[config.mk]
export PLATFORM = ihp-sg13g2
export DESIGN_NAME = la_tx_link_flat
export DESIGN_NICKNAME = d
export VERILOG_FILES = /design/src/rtl/la_pkg.sv /design/src/rtl/la_tx_link_if.sv /design/src/rtl/la_sync_fifo.sv /design/src/rtl/la_tx_link.sv /design/src/flat_wrapper.sv
export SDC_FILE = /design/constraint.sdc
export NUM_CORES = 2
export LEC_CHECK = 0
export BUFFER_PORTS_ARGS = -buffer_cell sg13g2_buf_2
export CAP_MARGIN = 20
export CORE_MARGIN = 25
export CORE_UTILIZATION = 56
export DETAILED_ROUTE_END_ITERATION = 12
export PLACE_DENSITY_LB_ADDON = 0.05
export SETUP_SLACK_MARGIN = 0.5
export SYNTH_ARGS = -nofsm -noshare
export SYNTH_HDL_FRONTEND = slang
export SYNTH_SLANG_ARGS = --single-unit
[constraint.sdc]
create_clock -name clk_i -period 1.8 [get_ports clk_i]
set_clock_uncertainty 0.05 [all_clocks]
set_input_delay 0.18 -clock clk_i [delete_from_list [all_inputs] [get_ports clk_i]]
set_output_delay 0.18 -clock clk_i [all_outputs]
set_load 0.01 [all_outputs]
[src/rtl/la_pkg.sv]
// Shared definitions for the UART transmit link: serializer state encoding
// and the default FIFO size and baud divider.
package la_pkg;

  localparam int N_FIFO_DEF   = 9;
  localparam int BAUD_DIV_DEF = 434;

  typedef enum logic [2:0] {
    IDLE,
    LOAD,
    START,
    DATA,
    STOP
  } tx_state_t;

endpackage

[src/rtl/la_tx_link_if.sv]
// Producer-side byte interface of the transmit link.
//   wr_i       write strobe, one byte per asserted cycle
//   data_i     byte to queue
//   full_o     FIFO full, writes are dropped while high
//   empty_o    FIFO holds no bytes
//   level_o    bytes currently stored (0..2^N_FIFO)
//   overflow_o sticky flag, a write was dropped
// master: producer side; slave: the link.
interface la_tx_link_if #(
  parameter int N_FIFO = la_pkg::N_FIFO_DEF
);

  logic              wr_i;
  logic [7:0]        data_i;
  logic              full_o;
  logic              empty_o;
  logic [N_FIFO:0]   level_o;
  logic              overflow_o;

  modport master (
    output wr_i, data_i,
    input  full_o, empty_o, level_o, overflow_o
  );

  modport slave (
    input  wr_i, data_i,
    output full_o, empty_o, level_o, overflow_o
  );

endinterface

[src/rtl/la_sync_fifo.sv]
// Synchronous byte FIFO, depth 2^N_FIFO, registered (block-RAM style) read.
//   clk_i, rst_i  clock, asynchronous active-high reset
//   wr_i, data_i  write strobe and byte; ignored while full_o
//   rd_i          pop strobe; ignored while empty_o
//   rd_data_o     popped byte, valid the cycle after rd_i
//   full_o, empty_o, level_o  status decoded from the registered level
//   overflow_o    sticky, set the cycle after a write is dropped
module la_sync_fifo #(
  parameter int N_FIFO = 9
) (
  input  logic            clk_i,
  input  logic            rst_i,
  input  logic            wr_i,
  input  logic [7:0]      data_i,
  input  logic            rd_i,
  output logic [7:0]      rd_data_o,
  output logic            full_o,
  output logic            empty_o,
  output logic [N_FIFO:0] level_o,
  output logic            overflow_o
);

  localparam int unsigned DEPTH = 1 << N_FIFO;

  logic [7:0]        mem [DEPTH];
  logic [N_FIFO-1:0] wr_ptr;
  logic [N_FIFO-1:0] rd_ptr;
  logic [N_FIFO:0]   level;
  logic              accept;
  logic              pop;

  // Level never exceeds DEPTH, so its MSB alone marks full.
  assign full_o  = level[N_FIFO];
  assign empty_o = (level == '0);
  assign level_o = level;

  assign accept = wr_i & ~full_o;
  assign pop    = rd_i & ~empty_o;

  always_ff @(posedge clk_i) begin
    if (accept) begin
      mem[wr_ptr] <= data_i;
    end
  end

  always_ff @(posedge clk_i) begin
    if (pop) begin
      rd_data_o <= mem[rd_ptr];
    end
  end

  always_ff @(posedge clk_i or posedge rst_i) begin
    if (rst_i) begin
      wr_ptr     <= '0;
      rd_ptr     <= '0;
      level      <= '0;
      overflow_o <= 1'b0;
    end else begin
      if (accept) begin
        wr_ptr <= wr_ptr + 1'b1;
      end
      if (pop) begin
        rd_ptr <= rd_ptr + 1'b1;
      end
      case ({accept, pop})
        2'b10:   level <= level + 1'b1;
        2'b01:   level <= level - 1'b1;
        default: level <= level;
      endcase
      if (wr_i && full_o) begin
        overflow_o <= 1'b1;
      end
    end
  end

endmodule

[src/rtl/la_tx_link.sv]
// Byte FIFO feeding an 8N1 UART serializer.
//   clk_i, rst_i  clock, asynchronous active-high reset
//   bus           producer interface (write side and FIFO status)
//   txd_o         serial line, idle high, registered
//   busy_o        serializer not idle, registered
module la_tx_link
  import la_pkg::*;
#(
  parameter int N_FIFO   = N_FIFO_DEF,
  parameter int BAUD_DIV = BAUD_DIV_DEF
) (
  input  logic        clk_i,
  input  logic        rst_i,
  la_tx_link_if.slave bus,
  output logic        txd_o,
  output logic        busy_o
);

  localparam logic [15:0] BAUD_LAST = 16'(BAUD_DIV - 1);

  tx_state_t   state, state_nx;
  logic [15:0] baud_cnt, baud_cnt_nx;
  logic [2:0]  bit_idx, bit_idx_nx;
  logic [7:0]  shreg, shreg_nx;
  logic        pop;
  logic        line;
  logic        fifo_empty;
  logic [7:0]  fifo_rd_data;

  la_sync_fifo #(
    .N_FIFO(N_FIFO)
  ) u_fifo (
    .clk_i     (clk_i),
    .rst_i     (rst_i),
    .wr_i      (bus.wr_i),
    .data_i    (bus.data_i),
    .rd_i      (pop),
    .rd_data_o (fifo_rd_data),
    .full_o    (bus.full_o),
    .empty_o   (fifo_empty),
    .level_o   (bus.level_o),
    .overflow_o(bus.overflow_o)
  );

  assign bus.empty_o = fifo_empty;

  always_comb begin
    state_nx    = state;
    baud_cnt_nx = baud_cnt;
    bit_idx_nx  = bit_idx;
    shreg_nx    = shreg;
    pop         = 1'b0;
    line        = 1'b1;
    unique case (state)
      IDLE: begin
        if (!fifo_empty) begin
          pop      = 1'b1;
          state_nx = LOAD;
        end
      end
      LOAD: begin
        shreg_nx    = fifo_rd_data;
        baud_cnt_nx = BAUD_LAST;
        state_nx    = START;
      end
      START: begin
        line = 1'b0;
        if (baud_cnt == '0) begin
          baud_cnt_nx = BAUD_LAST;
          bit_idx_nx  = '0;
          state_nx    = DATA;
        end else begin
          baud_cnt_nx = baud_cnt - 1'b1;
        end
      end
      DATA: begin
        line = shreg[0];
        if (baud_cnt == '0) begin
          baud_cnt_nx = BAUD_LAST;
          shreg_nx    = shreg >> 1;
          if (bit_idx == 3'd7) begin
            state_nx = STOP;
          end else begin
            bit_idx_nx = bit_idx + 1'b1;
          end
        end else begin
          baud_cnt_nx = baud_cnt - 1'b1;
        end
      end
      STOP: begin
        if (baud_cnt == '0) begin
          state_nx = IDLE;
        end else begin
          baud_cnt_nx = baud_cnt - 1'b1;
        end
      end
      default: state_nx = IDLE;
    endcase
  end

  // txd_o registers the level of the current state, so the line trails the
  // state by one cycle; busy_o registers the next state and tracks it exactly.
  always_ff @(posedge clk_i or posedge rst_i) begin
    if (rst_i) begin
      state    <= IDLE;
      baud_cnt <= '0;
      bit_idx  <= '0;
      shreg    <= '0;
      txd_o    <= 1'b1;
      busy_o   <= 1'b0;
    end else begin
      state    <= state_nx;
      baud_cnt <= baud_cnt_nx;
      bit_idx  <= bit_idx_nx;
      shreg    <= shreg_nx;
      txd_o    <= line;
      busy_o   <= (state_nx != IDLE);
    end
  end

endmodule

[src/flat_wrapper.sv]
// flat-port wrapper written by rule: the top's interface ports become plain ports
module la_tx_link_flat import la_pkg::*;
#(
  parameter int N_FIFO   = N_FIFO_DEF,
  parameter int BAUD_DIV = BAUD_DIV_DEF
)
  (clk_i, rst_i, txd_o, busy_o, bus_wr_i, bus_data_i, bus_full_o, bus_empty_o, bus_level_o, bus_overflow_o);
  la_tx_link_if #(.N_FIFO(N_FIFO)) bus_i ();
  input  logic clk_i;
  input  logic rst_i;
  output logic txd_o;
  output logic busy_o;
  input wire logic [$bits(bus_i.wr_i)-1:0] bus_wr_i;
  input wire logic [$bits(bus_i.data_i)-1:0] bus_data_i;
  output wire logic [$bits(bus_i.full_o)-1:0] bus_full_o;
  output wire logic [$bits(bus_i.empty_o)-1:0] bus_empty_o;
  output wire logic [$bits(bus_i.level_o)-1:0] bus_level_o;
  output wire logic [$bits(bus_i.overflow_o)-1:0] bus_overflow_o;
  assign bus_i.wr_i = bus_wr_i;
  assign bus_i.data_i = bus_data_i;
  assign bus_full_o = bus_i.full_o;
  assign bus_empty_o = bus_i.empty_o;
  assign bus_level_o = bus_i.level_o;
  assign bus_overflow_o = bus_i.overflow_o;
  la_tx_link #(.N_FIFO(N_FIFO), .BAUD_DIV(BAUD_DIV)) u_core (.clk_i(clk_i), .rst_i(rst_i), .bus(bus_i), .txd_o(txd_o), .busy_o(busy_o));
endmodule
==> flow_metrics.env <==
export IMPL_grt_max_degree=17
export IMPL_track_usage=0.1476
export IMPL_p_leak_nw=15270
export IMPL_cts_buffers=718
export IMPL_hp_class="reg2reg"
export IMPL_whs_path_depth=2
export IMPL_synthDominantCellAreaShare=0.5654
export IMPL_taps=0
export IMPL_fmax_mhz=381.0
export IMPL_initialDrtViolationCount=8587
export IMPL_layout_nets=20790
export IMPL_gp_congestion=0.4913
export IMPL_finalSetupViolCount=266
export IMPL_rr_worst_depth=15
export IMPL_ys_ff_latch=4165
export IMPL_die_h_microns=852.8
export IMPL_io_pins=26
export IMPL_wl_per_cell_microns=41.46
export IMPL_start_kind="flop"
export IMPL_grt_ovfl_total=0
export IMPL_detailed_place_hpwl_microns=653800
export IMPL_fillers=25420
export IMPL_hp_start="u_core.baud_cnt[15]$_DFFE_PP0P_"
export IMPL_via_per_inst=6.207
export IMPL_r2r_start="u_core.u_fifo.rd_ptr[0]$_DFFE_PP0P_"
export IMPL_ys_top_cells_by_area="dfrbpq_1 57%, mux2_1 21%, mux4_1 9.1%"
export IMPL_ir_drop_v=0.01562
export IMPL_antenna_found_initial=19
export IMPL_instances_no_fill=20790
export IMPL_drt_pass1_iterations=5
export IMPL_grt_pass1_wl_microns=1195000
export IMPL_fin_ws_ps=-824.5
export IMPL_die_area_sq_um=727300
export IMPL_r2r_slack_ps=-820
export IMPL_p_per_area_nw_per_um2=488.7
export IMPL_synth_avg_cell_area_sq_um=25.84
export IMPL_synth_area_sq_um=360900
export IMPL_syn_inst=13970
export IMPL_ant_nets=0
export IMPL_path_class="reg2reg"
export IMPL_drive_above_1_share=0.1614
export IMPL_finalCriticalPeriod_ps=2624
export IMPL_yosysSeqAreaShare=0.5654
export IMPL_slew_violations=0
export IMPL_synthFlopType="dfrbpq_1"
export IMPL_vias=129000
export IMPL_worstReg2RegEnd="u_core.u_fifo.rd_data_o[7]$_DFFE_PP_"
export IMPL_dp_cells=19770
export IMPL_holdPathEnd="u_core.baud_cnt[15]$_DFFE_PP0P_"
export IMPL_critical_path_arrival_ps=3030
export IMPL_synthTopCellsByCount="4,206 x mux2_1, 4,165 x dfrbpq_1, 864 x mux4_1"
export IMPL_initial_core_util=0.5642
export IMPL_failed_checks="fanout limit, setup timing"
export IMPL_die_x_microns=852.8
export IMPL_core_area_sq_um=639700
export IMPL_worst_ep_required_time_ps=2210
export IMPL_crit_path_end_kind="flop"
export IMPL_finalHoldViolations=0
export IMPL_drc_errors=0
export IMPL_synth_distinct_cells=37
export IMPL_setup_tns_ps=-14300
export IMPL_insertion_delay_ps=590
export IMPL_drt_wl_total_microns=861800
export IMPL_fin_util=0.7176
export IMPL_drv_cap=0
export IMPL_yosysTopAreaCell="dfrbpq_1"
export IMPL_row_count=211
export IMPL_path_max_fanout=8
export IMPL_status="finished with violations"
export IMPL_h_tree_depth=7
export IMPL_root_buffer="buf_16"
export IMPL_drv_fanout=5
export IMPL_yosysMostFrequentCell="mux2_1"
export IMPL_finalPower_mw=224.4
export IMPL_worst_slew_pin_slew_ps=575.4
export IMPL_cts_max_path_buffers=5
export IMPL_numPortBuffers=25
export IMPL_max_slew_margin=0.7705
export IMPL_min_period_over_period=1.458
export IMPL_clkTransAtPathRegs_ps=20
export IMPL_syn_to_final_growth_pct=27.19
export IMPL_grt_pass1_vias=134200
export IMPL_rsz0062_at_grt="true"
export IMPL_cts_tree="done"
export IMPL_cts_sinks=4165
export IMPL_ys_warn_count=1
==> worst max-delay path, cell delays in order, from the launching register on <==
cell and delay, ps:
dfrbpq_2 200, buf_16 90, buf_16 90, buf_16 80, buf_1 110, buf_2 130
buf_8 100, buf_1 120, mux4_1 250, o21ai_1 90, a221oi_1 180, buf_4 150
a221oi_1 440, buf_4 240, nand4_1 90, and3_1 100
==> cells in the final DEF (no fill, tap or decap), types with 37 or more instances in the layout <==
cell	n
mux2_1	4205
dfrbpq_1	4155
tiehi	4104
buf_1	1501
buf_16	941
mux4_1	864
buf_8	860
buf_2	605
o21ai_1	587
nand2b_1	517
buf_4	470
nand2_1	336
nand2_2	326
nand3_1	182
a221oi_1	170
nor2_1	167
a22oi_1	125
a21oi_1	110
nor2_2	78
nand4_1	62
nor3_1	54
a21o_1	49
and2_1	47
or2_1	37
==> cells by family (layout without fill, tap and decap cells) <==
kind of cell | count (synthesis) | in the layout | synth area share
DFF | 4165 | 4165 | 0.5654
xor gates and xnor gates | 31 | 31 | 0.001247
AOI/OAI and AO/OA | 1053 | 1053 | 0.03019
muxes | 5070 | 5070 | 0.3027
other | 1 | 4106 | 0.00002011
and+or+nand+nor | 1942 | 1942 | 0.04543
buffers and inverters | 1703 | 4421 | 0.05509
==> state kept, by name, summed over array words and instances (netlist names), 3 cells and up <==
signal,cells
u_core.u_fifo.level_o,10
u_core.bit_idx,3
u_core.state,3
u_core.u_fifo.rd_ptr,9
u_core.u_fifo.wr_ptr,9
u_core.baud_cnt,16
u_core.u_fifo.mem,4096
u_core.u_fifo.rd_data_o,8
u_core.shreg,8
==> layout make-up <==
class,count,area [sq um],share of cell area
Sequential cell,4165,204100,0.4445
Multi-Input combinational cell,8096,138600,0.3020
Inverter,33,192.3,0.0004190
Timing Repair Buffer,3660,53350,0.1162
Antenna cell,2,10.89,0.00002372
Tie cell,4104,29790,0.06489
Clock buffer,728,33000,0.07189
==> metal layers <==
layer | up-vias | GRT usage | share of wire | wire length, microns
Metal2 | 61150 | 0.3408 | 0.50 | 428500
Metal4 | 96 | 0.006386 | 0.040 | 34250
Metal5 | - | 0.0002658 | 0.0020 | 1763
Metal1 | 64370 | - | - | -
Metal3 | 3412 | 0.2508 | 0.46 | 397300
==> report_power, final <==
group          switching (mW)  total [mW]  internal, mW
registers               0.636         128           128
clock network            29.5        88.3          58.8
logic                    4.39        7.51          3.12
==> through the flow <==
step | area, sq um | hold WS [ps] | setup WS, ps
floorplan | 396300 | 200.0 | 222.1
global placement | 415700 | 224.5 | -1253
detailed placement | 415700 | 232.2 | -1272
CTS | 454500 | 5.137 | -789.4
global route | 459000 | 47.70 | -895.6
finish | 459000 | 238.0 | -824.5
==> worst max-delay path by stage <==
stage	slack [ps]	cells past startpoint	start	endpoint
2_1_floorplan	220	11	u_core.u_fifo.rd_ptr[0]$_DFFE_PP0P_	u_core.u_fifo.rd_data_o[6]$_DFFE_PP_
3_3_place_gp	-1250	14	u_core.u_fifo.rd_ptr[0]$_DFFE_PP0P_	u_core.u_fifo.rd_data_o[7]$_DFFE_PP_
3_5_place_dp	-1270	15	u_core.u_fifo.rd_ptr[0]$_DFFE_PP0P_	u_core.u_fifo.rd_data_o[1]$_DFFE_PP_
4_1_cts	-790	16	u_core.u_fifo.rd_ptr[0]$_DFFE_PP0P_	u_core.u_fifo.rd_data_o[7]$_DFFE_PP_
5_1_grt	-900	16	u_core.u_fifo.rd_ptr[1]$_DFFE_PP0P_	u_core.u_fifo.rd_data_o[1]$_DFFE_PP_
6_report	-820	15	u_core.u_fifo.rd_ptr[0]$_DFFE_PP0P_	u_core.u_fifo.rd_data_o[7]$_DFFE_PP_
==> repair_timing <==
| action | 4_1_cts | 5_1_grt |
|---|---|---|
| endpoints found under the hold margin | 410 | 1 |
| endpoints found under the setup margin | 4172 | 4174 |
| setup buffers | 132 | 141 |
| gates resized for setup | 518 | 353 |
| hold buffers | 10 | 1 |
| pin swaps | 91 | 109 |
Note: power is estimated with default switching activity, not from simulation.
